[config.mk]
export PLATFORM = asap7
export DESIGN_NAME = madder_stream
export DESIGN_NICKNAME = d
export VERILOG_FILES = /design/src/rtl/madder_stream.sv
export SDC_FILE = /design/constraint.sdc
export NUM_CORES = 2
export LEC_CHECK = 0
export ABC_AREA = 1
export BUFFER_PORTS_ARGS = -buffer_cell BUFx2_ASAP7_75t_R
export CAP_MARGIN = 5
export CELL_PAD_IN_SITES_DETAIL_PLACEMENT = 2
export CELL_PAD_IN_SITES_GLOBAL_PLACEMENT = 2
export CORE_ASPECT_RATIO = 0.5
export CORE_UTILIZATION = 36
export CORNER = TC
export DETAILED_ROUTE_END_ITERATION = 7
export PLACE_DENSITY_LB_ADDON = 0.1
export SLEW_MARGIN = 20
export SYNTH_ARGS = -nofsm -noshare
export SYNTH_HDL_FRONTEND = slang
export SYNTH_SLANG_ARGS = --single-unit
[constraint.sdc]
# times in ps, capacitances in fF
create_clock -name clk -period 890 [get_ports clk]
set_input_delay 44.5 -clock clk [delete_from_list [all_inputs] [get_ports clk]]
set_output_delay 44.5 -clock clk [all_outputs]
set_load 2 [all_outputs]
[src/rtl/madder_stream.sv]
// madder_stream: streaming LANES-wide signed matrix adder/subtractor with optional
// saturation, row/matrix framing flags and a sticky per-matrix overflow flag.
module madder_stream #(
    parameter int ADDER_NUM    = 128,
    parameter int DIMENTION    = 768,
    parameter int LANES        = 64,
    parameter int WIDTH_ADDEND = 8,
    parameter int WIDTH_SUM    = 8
) (
    input  logic                            clk,
    input  logic                            rst_n,
    input  logic                            clr,
    input  logic                            op_sub,
    input  logic                            sat_en,
    input  logic                            in_valid,
    output logic                            in_ready,
    input  logic [LANES*WIDTH_ADDEND-1:0]   addend1,
    input  logic [LANES*WIDTH_ADDEND-1:0]   addend2,
    output logic                            out_valid,
    input  logic                            out_ready,
    output logic [LANES*WIDTH_SUM-1:0]      sum,
    output logic                            out_last_row,
    output logic                            out_last_mat,
    output logic                            ovf
);

    localparam int BEATS = DIMENTION / LANES;
    localparam int BW    = (BEATS > 1) ? $clog2(BEATS) : 1;
    localparam int RW    = (ADDER_NUM > 1) ? $clog2(ADDER_NUM) : 1;
    // Wide enough to hold a +/- b exactly and to compare against the result range.
    localparam int EW    = WIDTH_ADDEND + WIDTH_SUM + 2;

    localparam logic [BW-1:0] LAST_BEAT = BW'(BEATS - 1);
    localparam logic [RW-1:0] LAST_ROW  = RW'(ADDER_NUM - 1);
    localparam logic signed [EW-1:0] SMAX = {{(EW-WIDTH_SUM+1){1'b0}}, {(WIDTH_SUM-1){1'b1}}};
    localparam logic signed [EW-1:0] SMIN = {{(EW-WIDTH_SUM+1){1'b1}}, {(WIDTH_SUM-1){1'b0}}};

    logic [BW-1:0]                beat_cnt;
    logic [RW-1:0]                row_cnt;
    logic                         mode_sub;
    logic                         mode_sat;
    logic                         accept;
    logic                         first_beat;
    logic                         eff_sub;
    logic                         eff_sat;
    logic                         last_row_now;
    logic                         last_mat_now;
    logic [LANES-1:0]             lane_evt;
    logic [LANES*WIDTH_SUM-1:0]   nxt_sum;

    assign in_ready     = rst_n & ~clr & (~out_valid | out_ready);
    assign accept       = in_valid & in_ready;
    assign first_beat   = (beat_cnt == '0) && (row_cnt == '0);
    assign last_row_now = (beat_cnt == LAST_BEAT);
    assign last_mat_now = last_row_now && (row_cnt == LAST_ROW);

    // The first beat of a matrix already runs in the mode being latched with it.
    assign eff_sub = first_beat ? op_sub : mode_sub;
    assign eff_sat = first_beat ? sat_en : mode_sat;

    always_comb begin
        logic signed [EW-1:0] a_ext;
        logic signed [EW-1:0] b_ext;
        logic signed [EW-1:0] r_ext;
        a_ext    = '0;
        b_ext    = '0;
        r_ext    = '0;
        lane_evt = '0;
        nxt_sum  = '0;
        for (int k = 0; k < LANES; k++) begin
            a_ext = EW'($signed(addend1[k*WIDTH_ADDEND +: WIDTH_ADDEND]));
            b_ext = EW'($signed(addend2[k*WIDTH_ADDEND +: WIDTH_ADDEND]));
            r_ext = eff_sub ? (a_ext - b_ext) : (a_ext + b_ext);
            lane_evt[k] = (r_ext > SMAX) || (r_ext < SMIN);
            if (eff_sat && (r_ext > SMAX)) begin
                nxt_sum[k*WIDTH_SUM +: WIDTH_SUM] = SMAX[WIDTH_SUM-1:0];
            end else if (eff_sat && (r_ext < SMIN)) begin
                nxt_sum[k*WIDTH_SUM +: WIDTH_SUM] = SMIN[WIDTH_SUM-1:0];
            end else begin
                nxt_sum[k*WIDTH_SUM +: WIDTH_SUM] = r_ext[WIDTH_SUM-1:0];
            end
        end
    end

    // Output register, framing counters, mode register and sticky overflow.
    always_ff @(posedge clk) begin
        if (!rst_n) begin
            beat_cnt     <= '0;
            row_cnt      <= '0;
            mode_sub     <= 1'b0;
            mode_sat     <= 1'b0;
            out_valid    <= 1'b0;
            sum          <= '0;
            out_last_row <= 1'b0;
            out_last_mat <= 1'b0;
            ovf          <= 1'b0;
        end else if (clr) begin
            beat_cnt  <= '0;
            row_cnt   <= '0;
            ovf       <= 1'b0;
            out_valid <= 1'b0;
        end else if (accept) begin
            out_valid    <= 1'b1;
            sum          <= nxt_sum;
            out_last_row <= last_row_now;
            out_last_mat <= last_mat_now;
            ovf          <= (first_beat ? 1'b0 : ovf) | (|lane_evt);
            if (first_beat) begin
                mode_sub <= op_sub;
                mode_sat <= sat_en;
            end
            if (last_row_now) begin
                beat_cnt <= '0;
                row_cnt  <= last_mat_now ? '0 : row_cnt + 1'b1;
            end else begin
                beat_cnt <= beat_cnt + 1'b1;
            end
        end else if (out_ready) begin
            out_valid <= 1'b0;
        end
    end

endmodule

[asap7_excerpts/config.mk]
# Excerpt of asap7/config.mk
# A value set with ?= is a default, which the design's own settings replace.
export DONT_USE_CELLS          = *x1p*_ASAP7* *xp*_ASAP7*
export DONT_USE_CELLS          += SDF* ICG*
export PLACE_DENSITY ?= 0.60
export MIN_ROUTING_LAYER       ?= M2
export MIN_CLK_ROUTING_LAYER   ?= M4
export MAX_ROUTING_LAYER       ?= M7
[asap7_excerpts/tech.lef]
# Excerpt of asap7/lef/asap7_tech_1x_201209.lef
LAYER M1
  TYPE ROUTING ;
  DIRECTION VERTICAL ;
  PITCH 0.036 ;
  WIDTH 0.018 ;
END M1
LAYER M2
  TYPE ROUTING ;
  DIRECTION HORIZONTAL ;
  WIDTH 0.018 ;
  PITCH 0.045 0.036 ;
END M2
LAYER M3
  TYPE ROUTING ;
  DIRECTION VERTICAL ;
  PITCH 0.036 ;
  WIDTH 0.018 ;
END M3
LAYER M4
  TYPE ROUTING ;
  DIRECTION HORIZONTAL ;
  PITCH 0.048 ;
  WIDTH 0.024 ;
END M4
LAYER M5
  TYPE ROUTING ;
  DIRECTION VERTICAL ;
  PITCH 0.048 ;
  WIDTH 0.024 ;
END M5
LAYER M6
  TYPE ROUTING ;
  DIRECTION HORIZONTAL ;
  PITCH 0.064 ;
  WIDTH 0.032 ;
END M6
LAYER M7
  TYPE ROUTING ;
  DIRECTION VERTICAL ;
  PITCH 0.064 ;
  WIDTH 0.032 ;
  TYPE ROUTING ;
  DIRECTION VERTICAL ;
END M7
# Excerpt of asap7/lef/asap7sc7p5t_28_R_1x_220121a.lef
SITE asap7sc7p5t
  CLASS CORE ;
  SIZE 0.054 BY 0.270 ;
END asap7sc7p5t
[asap7_excerpts/setRC.tcl]
# Excerpt of asap7/setRC.tcl
# kohm/um and fF/um, for estimates until the routed wires are extracted.
set_layer_rc -layer M2 -resistance 4.62311E-02 -capacitance 1.84542E-01
set_layer_rc -layer M3 -resistance 3.63251E-02 -capacitance 1.53955E-01
set_layer_rc -layer M4 -resistance 2.03083E-02 -capacitance 1.89434E-01
set_layer_rc -layer M5 -resistance 1.93005E-02 -capacitance 1.71593E-01
set_layer_rc -layer M6 -resistance 1.18619E-02 -capacitance 1.76146E-01
set_layer_rc -layer M7 -resistance 1.25311E-02 -capacitance 1.47030E-01
set_wire_rc -signal -resistance 3.23151E-02 -capacitance 1.73323E-01
set_wire_rc -clock -resistance 5.13971E-02 -capacitance 1.44549E-01
[asap7_excerpts/cells.lib]
/* An excerpt, not the whole library; the values are those that the flow read. Cells: for some kinds
   of gate, the type with the most instances after synthesis. It also covers part of the worst setup
   path after synthesis. Delay tables are given for some arcs of that path, cut to the rows and
   columns near its slews and loads. All files have the units and conditions of the first. Other
   cells, attributes and tables are omitted. */
/* asap7/lib/NLDM/asap7sc7p5t_AO_RVT_TT_nldm_211120.lib.gz */
library (asap7sc7p5t_AO_RVT_TT_nldm_211120) {
  delay_model : table_lookup;
  capacitive_load_unit (1,ff);
  leakage_power_unit : "1pW";
  time_unit : "1ps";
  voltage_unit : "1V";
  nom_temperature : 25;
  nom_voltage : 0.7;
  operating_conditions (PVT_0P7V_25C) {
    process : 1;
    temperature : 25;
    voltage : 0.7;
  }
  lu_table_template (delay_template_7x7_x1) {
    variable_1 : input_net_transition;
    variable_2 : total_output_net_capacitance;
  }
  cell (AOI21x1_ASAP7_75t_R) {
    area : 0.11664;
    pin (Y) {
      direction : output;
      function : "(!A1 * !B) + (!A2 * !B)";
      timing () {
        related_pin : "A2";
        timing_sense : negative_unate;
        timing_type : combinational;
        cell_rise (delay_template_7x7_x1) {
          index_1 ("10, 20, 40");
          index_2 ("0.36, 0.72");
          values ( \
            "10.205, 11.6247", \
            "12.4691, 14.1163", \
            "15.6743, 17.6764" \
          );
        }
      }
    }
    pin (A1) {
      direction : input;
      capacitance : 1.11252;
    }
    pin (A2) {
      direction : input;
      capacitance : 0.963289;
    }
    pin (B) {
      direction : input;
      capacitance : 1.13437;
    }
  }
}
/* asap7/lib/NLDM/asap7sc7p5t_INVBUF_RVT_TT_nldm_220122.lib.gz */
library (asap7sc7p5t_INVBUF_RVT_TT_nldm_211120) {
  lu_table_template (delay_template_7x7_x1) {
    variable_1 : input_net_transition;
    variable_2 : total_output_net_capacitance;
  }
  cell (BUFx3_ASAP7_75t_R) {
    area : 0.08748;
    pin (Y) {
      direction : output;
      function : "A";
      timing () {
        related_pin : "A";
        timing_sense : positive_unate;
        timing_type : combinational;
        cell_rise (delay_template_7x7_x1) {
          index_1 ("10, 20, 40, 80, 160");
          index_2 ("2.88, 5.76, 11.52");
          values ( \
            "19.5031, 23.7218, 31.6066", \
            "22.7706, 26.961, 34.7612", \
            "28.069, 32.3295, 40.228", \
            "35.2581, 39.5581, 47.4627", \
            "44.8229, 49.3642, 57.2867" \
          );
        }
      }
    }
    pin (A) {
      direction : input;
      capacitance : 0.62959;
    }
  }
  cell (INVx1_ASAP7_75t_R) {
    area : 0.04374;
    leakage_power () {
      value : 51.1588;
    }
    pin (Y) {
      direction : output;
      function : "!A";
    }
    pin (A) {
      direction : input;
      capacitance : 0.619928;
    }
  }
}
/* asap7/lib/NLDM/asap7sc7p5t_OA_RVT_TT_nldm_211120.lib.gz */
library (asap7sc7p5t_OA_RVT_TT_nldm_211120) {
  lu_table_template (delay_template_7x7_x1) {
    variable_1 : input_net_transition;
    variable_2 : total_output_net_capacitance;
  }
  cell (OAI21x1_ASAP7_75t_R) {
    area : 0.11664;
    leakage_power () {
      value : 140.085;
    }
    pin (Y) {
      direction : output;
      function : "(!A1 * !A2) + (!B)";
      timing () {
        related_pin : "A1";
        timing_sense : negative_unate;
        timing_type : combinational;
        cell_fall (delay_template_7x7_x1) {
          index_1 ("10, 20");
          index_2 ("0.72, 1.44, 2.88");
          values ( \
            "8.78214, 10.9496, 15.1471", \
            "10.4612, 12.9974, 17.48" \
          );
        }
      }
    }
    pin (A1) {
      direction : input;
      capacitance : 1.1124;
    }
    pin (A2) {
      direction : input;
      capacitance : 0.952497;
    }
    pin (B) {
      direction : input;
      capacitance : 1.25069;
    }
  }
}
/* asap7/lib/NLDM/asap7sc7p5t_SIMPLE_RVT_TT_nldm_211120.lib.gz */
library (asap7sc7p5t_SIMPLE_RVT_TT_nldm_211120) {
  lu_table_template (delay_template_7x7_x1) {
    variable_1 : input_net_transition;
    variable_2 : total_output_net_capacitance;
  }
  cell (NAND2x1_ASAP7_75t_R) {
    area : 0.08748;
    leakage_power () {
      value : 91.2355;
    }
    pin (Y) {
      direction : output;
      function : "(!A) + (!B)";
    }
    pin (A) {
      direction : input;
      capacitance : 0.990183;
    }
    pin (B) {
      direction : input;
      capacitance : 0.990331;
    }
  }
  cell (NAND2x2_ASAP7_75t_R) {
    area : 0.1458;
    pin (Y) {
      direction : output;
      function : "(!A) + (!B)";
      timing () {
        related_pin : "B";
        timing_sense : negative_unate;
        timing_type : combinational;
        cell_rise (delay_template_7x7_x1) {
          index_1 ("20, 40, 80");
          index_2 ("2.88, 5.76");
          values ( \
            "16.9193, 22.8014", \
            "22.6464, 30.0821", \
            "30.8978, 40.9095" \
          );
        }
      }
    }
    pin (A) {
      direction : input;
      capacitance : 1.92205;
    }
    pin (B) {
      direction : input;
      capacitance : 2.03952;
    }
  }
  cell (NOR2x1_ASAP7_75t_R) {
    area : 0.08748;
    leakage_power () {
      value : 82.0628;
    }
    pin (Y) {
      direction : output;
      function : "(!A * !B)";
    }
    pin (A) {
      direction : input;
      capacitance : 1.00136;
    }
    pin (B) {
      direction : input;
      capacitance : 1.01718;
    }
  }
  cell (NOR3x2_ASAP7_75t_R) {
    area : 0.2916;
    pin (Y) {
      direction : output;
      function : "(!A * !B * !C)";
      timing () {
        related_pin : "A";
        timing_sense : negative_unate;
        timing_type : combinational;
        cell_fall (delay_template_7x7_x1) {
          index_1 ("20, 40");
          index_2 ("5.76, 11.52");
          values ( \
            "21.3697, 31.0792", \
            "27.9257, 37.9333" \
          );
        }
      }
    }
    pin (A) {
      direction : input;
      capacitance : 2.66285;
    }
    pin (B) {
      direction : input;
      capacitance : 2.60414;
    }
    pin (C) {
      direction : input;
      capacitance : 2.40228;
    }
  }
}
## Use of the excerpt's cells after synthesis

Cells by type:

| library cell | count | area of all instances (sq um) |
|---|---|---|
| INVx1 | 2094 | 91.592 |
| NAND2x1 | 1695 | 148.279 |
| NOR2x1 | 1159 | 101.389 |
| OAI21x1 | 954 | 111.275 |
| AOI21x1 | 738 | 86.080 |
| BUFx3 | 66 | 5.774 |
| NAND2x2 | 2 | 0.292 |
| NOR3x2 | 1 | 0.292 |
| types not in the excerpt (28) | 3726 | 589.746 |
| total | 10435 | 1134.718 |

## Slew, load and delay along the worst setup path after synthesis

No wires, ideal clock.

| start of the path | value |
|---|---|
| path kind | reg-to-reg |
| launch clock arrival | 0.0 ps |

Arcs:

| library cell | arc | transitions | slew at the input (ps) | fanout | load (fF) | arc delay (ps) | arrival at the output (ps) |
|---|---|---|---|---|---|---|---|
| DFFHQNx1 | CLK to QN | rise to fall | 0.0 | 5 | 3.97 | 61.9 | 61.9 |
| NAND2x1 | A to Y | fall to rise | 41.8 | 2 | 1.93 | 28.1 | 90.0 |
| NOR2x1 | A to Y | rise to fall | 30.6 | 1 | 2.04 | 21.7 | 111.7 |
| NAND2x2 | B to Y | fall to rise | 23.5 | 3 | 4.63 | 21.7 | 133.3 |
| NOR3x2 | A to Y | rise to fall | 30.5 | 8 | 5.78 | 24.9 | 158.2 |
| NOR2x2 | B to Y | fall to rise | 32.1 | 10 | 7.51 | 29.0 | 187.2 |
| BUFx3 | A to Y | rise to rise | 40.6 | 10 | 9.35 | 37.3 | 224.6 |
| BUFx6f | A to Y | rise to rise | 31.8 | 10 | 9.04 | 27.5 | 252.1 |
| BUFx3 | A to Y | rise to rise | 18.0 | 10 | 8.75 | 30.4 | 282.5 |
| BUFx3 | A to Y | rise to rise | 29.7 | 10 | 8.74 | 33.6 | 316.1 |
| BUFx2 | A to Y | rise to rise | 29.8 | 10 | 7.24 | 37.2 | 353.3 |
| BUFx2 | A to Y | rise to rise | 35.5 | 10 | 9.48 | 43.3 | 396.7 |
| [7 not listed] | n/a | n/a | n/a | n/a | n/a | n/a | n/a |
| NOR2x1 | B to Y | rise to fall | 32.0 | 2 | 2.33 | 21.4 | 609.3 |
| NOR3x1 | C to Y | fall to rise | 24.2 | 1 | 1.02 | 17.7 | 627.0 |
| NOR2x1 | B to Y | rise to fall | 19.8 | 2 | 1.56 | 15.2 | 642.2 |
| NOR2x1 | A to Y | fall to rise | 17.7 | 6 | 3.80 | 25.4 | 667.5 |
| NOR2x1 | B to Y | rise to fall | 37.2 | 1 | 0.95 | 16.1 | 683.6 |
| NAND2x1 | A to Y | fall to rise | 16.2 | 1 | 1.02 | 15.6 | 699.3 |
| NOR2x1 | B to Y | rise to fall | 17.3 | 1 | 0.95 | 11.9 | 711.2 |
| NAND2x1 | A to Y | fall to rise | 13.7 | 1 | 1.02 | 14.7 | 725.9 |
| NOR2x1 | B to Y | rise to fall | 16.8 | 1 | 0.95 | 11.8 | 737.7 |
| NAND2x1 | A to Y | fall to rise | 14.9 | 1 | 1.11 | 15.5 | 753.2 |
| OAI21x1 | A1 to Y | rise to fall | 17.8 | 1 | 0.96 | 10.9 | 764.1 |
| AOI21x1 | A2 to Y | fall to rise | 17.1 | 1 | 0.56 | 12.7 | 776.8 |

| end of the path | value |
|---|---|
| data arrival time | 776.8 ps |
| required time | 868.6 ps |
| path slack | 91.9 ps |

==> key figures <==
Critical path
  – Worst setup path end: ovf
  – Worst reg2reg path depth: 25
  – Startpoint Class: flip-flop
  – Worst-path fanout max: 18
  – RR Endpoint: ovf
  – Endpoint type of the worst setup path: flip-flop
  – WS Path Type: reg2reg
  – Worst Setup SP: beat_cnt[0]
  – R2r setup slk: 66 ps
  – Critical Path RT: between 900 and 1000 ps
  – Arrival @ worst endpoint: ~900 ps
  – Reg-to-reg startpoint: beat_cnt[0]

Floorplanning
  – Vert. Die Dim: 41.7 µm
  – Die X: a little over 80 µm
  – Site Rows: about 150
  – Core ar.: 3130 µm²
  – Starting density of the core: 0.363
  – Die Area: about 3400 µm²
  – # IOs: 1548

STA
  – RSZ-0062 raised after global routing: no
  – Achievable Freq: about 1200 MHz
  – Fin. Hold Viols: 0
  – Worst Clk Skew: ~11 ps
  – Slew margin rel.: 0.305
  – Final Cycle Share: 0.926
  – TNS Setup: 0 ps
  – Max-slew violation count: 0
  – Slew @ Worst Pin: 222 ps
  – Final Setup Violations: 0
  – Fin crit period: ~820 ps

Layout
  – Final net count: around 13000
  – Diode count: 0
  – Share of cells above drive strength 1: 0.293
  – Fin util: 0.419
  – Area Growth Syn to Fin: 15.4%

Clock tree
  – Reg clk slew, reported paths: between 15 and 20 ps
  – TritonCTS clock tree: done
  – CTS buffer count: 35
  – Sink Count: about 530
  – CTS Root Buffer Type: BUFx16f
  – Postcts setup bufs: 0
  – Skew-Pair Late Insertion Delay: roughly 95 ps
  – Max Buffers Root-to-Sink: 3
  – H-tree Lvls: 2

Logic synthesis
  – Synth Cell Area: between 1000 and 1500 µm²
  – Largest family of logic cells by synthesized area: simple AND/OR/NAND/NOR gates
  – Xor/xnor share of the synthesized area: 0.114
  – Synth Instances: around 10000
  – Adder-Cell Fraction of Synth Area: 0.0223
  – Synthesized area per cell: approximately 0.11 µm²
  – Synth warn: 1
  – Syn Nets: around 12000
  – Sequential element share of the synthesized area: 0.136
  – Synth Register Bits: 529
  – Synth unique cells: 36
  – Post-synthesis simple-gate area fraction: 0.321
  – Compound-Gate Fraction of Synth Area: 0.303

Drt
  – Remaining DRCs: 0
  – M3 WL: about 20000 µm
  – ANT nets after route: 0
  – Routed len/inst: roughly 3.1 µm
  – Via density: around 7.4
  – DR WL M4: about 2300 µm
  – DRT Pass-1 Iters: 5
  – Via count: 94700
  – Final wirelength: 39900 µm
  – DRT iter0 DRCs: 968
  – M2 Routed Length: between 10000 and 15000 µm

Status
  – Status: completed

Placed design
  – Final HPWL DP: about 33000 µm
  – Final GP Congestion: between 0.5 and 0.6
  – IO buf count: 1547

Pwr
  – Leakage: 976 nW
  – IR drop worst, VDD: around 2.0 mV
  – Pwr dens: roughly 2800 nW/µm²

Global route
  – Vias in the first global route: ~94000
  – Residual overflow from global routing: 0
  – Largest net degree at the start of global routing: 75
  – First-pass GRT wire length: around 57000 µm
  – GRT Util Overall: 0.138

Worst hold path
  – Hold crit path type: in2reg

Flow run
  – Max_cap viols: 0
-- final cells by class --
cell class,count,area [µm²]
clock inverter,12,1.75
tap,514,15.0
fill,21800,1820
inverter,2095,91.8
sequential,529,154
multi-input combinational,7467,862
clock buffer,50,18.8
timing repair buffer,2184,166
-- placed cells by master (no fill, tap or decap), drive strengths merged, types with 69 or more instances in the layout --
| cell type | n |
|---|---|
| FA | 112 |
| OA21 | 173 |
| XOR2 | 660 |
| BUF | 2234 |
| AND3 | 134 |
| NAND3 | 334 |
| OAI21 | 954 |
| NOR2 | 1162 |
| XNOR2 | 146 |
| AND2 | 280 |
| NAND2 | 1697 |
| INV | 2104 |
| AO21 | 358 |
| DFFHQN | 529 |
| NOR3 | 69 |
| AOI221 | 434 |
| AOI21 | 738 |
-- report_power, final --
| part | internal [mW] | switching (mW) |
|---|---|---|
| clock | 0.481 | 0.314 |
| sequential | 0.762 | 0.0288 |
| combinational | 0.879 | 1.23 |
| total | 2.12 | 1.57 |
-- registers in the layout, indices dropped and copies added (netlist names) --
register / flops
out_valid: 1
beat_cnt: 4
mode_sub: 1
out_last_mat: 1
sum: 512
row_cnt: 7
ovf: 1
out_last_row: 1
mode_sat: 1
-- timing repair --
item / CTS / global route
hold endpoints to repair: 241 / 0
resized for setup: 0 / 0
setup endpoints to repair: 0 / 0
hold buffers: 518 / 0
-- logic make-up (layout without fill, tap and decap cells) --
kind of cell,count (synthesis),after routing
AO/OA/AOI/OAI,2713,2713
XOR/XNOR,806,806
adder cells (fa/ha/maj),131,131
buffers and inverters,2439,4341
flip-flops,529,529
AND/OR/NAND/NOR,3817,3817
-- metal layers --
| metal | up-vias | track usage | share of wire |
|---|---|---|---|
| M1 | 36700 | - | - |
| M2 | 53000 | 0.267 | 0.35 |
| M5 | 4 | 0.0644 | 0.083 |
| M4 | 1512 | 0.0311 | 0.057 |
| M7 | - | 0 | 0 |
| M6 | 0 | 0 | 0 |
| M3 | 3442 | 0.304 | 0.51 |
-- worst min-delay path by stage --
stage,from,endpoint,slack (ps),cells after the start
after global placement,sum[276],sum[276],61,1
after detailed placement,sum[236],sum[236],60,1
final,addend1[345],sum[345],24,5
after floorplan,op_sub,mode_sub,55,1
after CTS,addend2[289],sum[289],0.03,5
after global routing,addend1[73],sum[73],12,5
-- Yosys cell counts, drive strengths merged --
cell	number	area (µm²)
AND2	280	24.5
AND3	134	11.7
AND4	14	1.43
AO21	358	31.3
AO22	5	0.656
AO31	6	1.40
AO32	6	0.700
AOI21	738	86.1
AOI211	16	2.80
AOI22	2	0.292
AOI221	434	88.6
BUF	344	26.7
DFFHQN	529	154
FA	112	22.9
INV	2095	91.6
MAJ	19	2.49
NAND2	1697	149
NAND3	334	53.6
NOR2	1162	102
NOR3	69	11.2
OA21	173	17.7
OA211	14	1.63
OAI21	954	111
OAI22	7	1.02
OR2	54	4.72
OR3	65	5.69
OR4	8	0.816
XNOR2	146	23.4
XOR2	660	106
-- metrics by stage --
| stage | power [mW] | instance area, µm² | hold slack, ps | setup WS [ps] | std cells |
|---|---|---|---|---|---|
| finish | 3.69 | 1310 | 24.2 | 65.9 | 12900 |
| CTS | 3.71 | 1310 | 0.0273 | 60.5 | 12800 |
| detailed placement | 2.87 | 1250 | 60.5 | 76.2 | 12300 |
| global route | 3.84 | 1310 | 12.4 | 16.1 | 12900 |
| global placement | 2.85 | 1250 | 61.2 | 76.1 | 12300 |
| floorplan | 2.48 | 1130 | 55.3 | 91.9 | 10400 |
-- worst max-delay path, cell delays in order (launching register included) --
cell and delay (ps):
DFFHQNx1 70, AND2x2 35, NAND2x1 15, NOR2x1 12, AOI21x1 25, NOR2x2 58
BUFx6f 48, BUFx6f 35, NAND2x1 21, XNOR2x2 40, FAx1 38, INVx1 22
FAx1 34, INVx1 18, AOI21x1 17, OAI21x1 16, OAI21x1 16, XNOR2x2 41
XNOR2x2 32, NAND2x1 14, NOR2x1 25, NAND2x1 43, NOR2x1 24, NAND2x1 16
OAI21x1 28, AOI21x1 22
No activity file was read; power rests on OpenSTA's default activity.
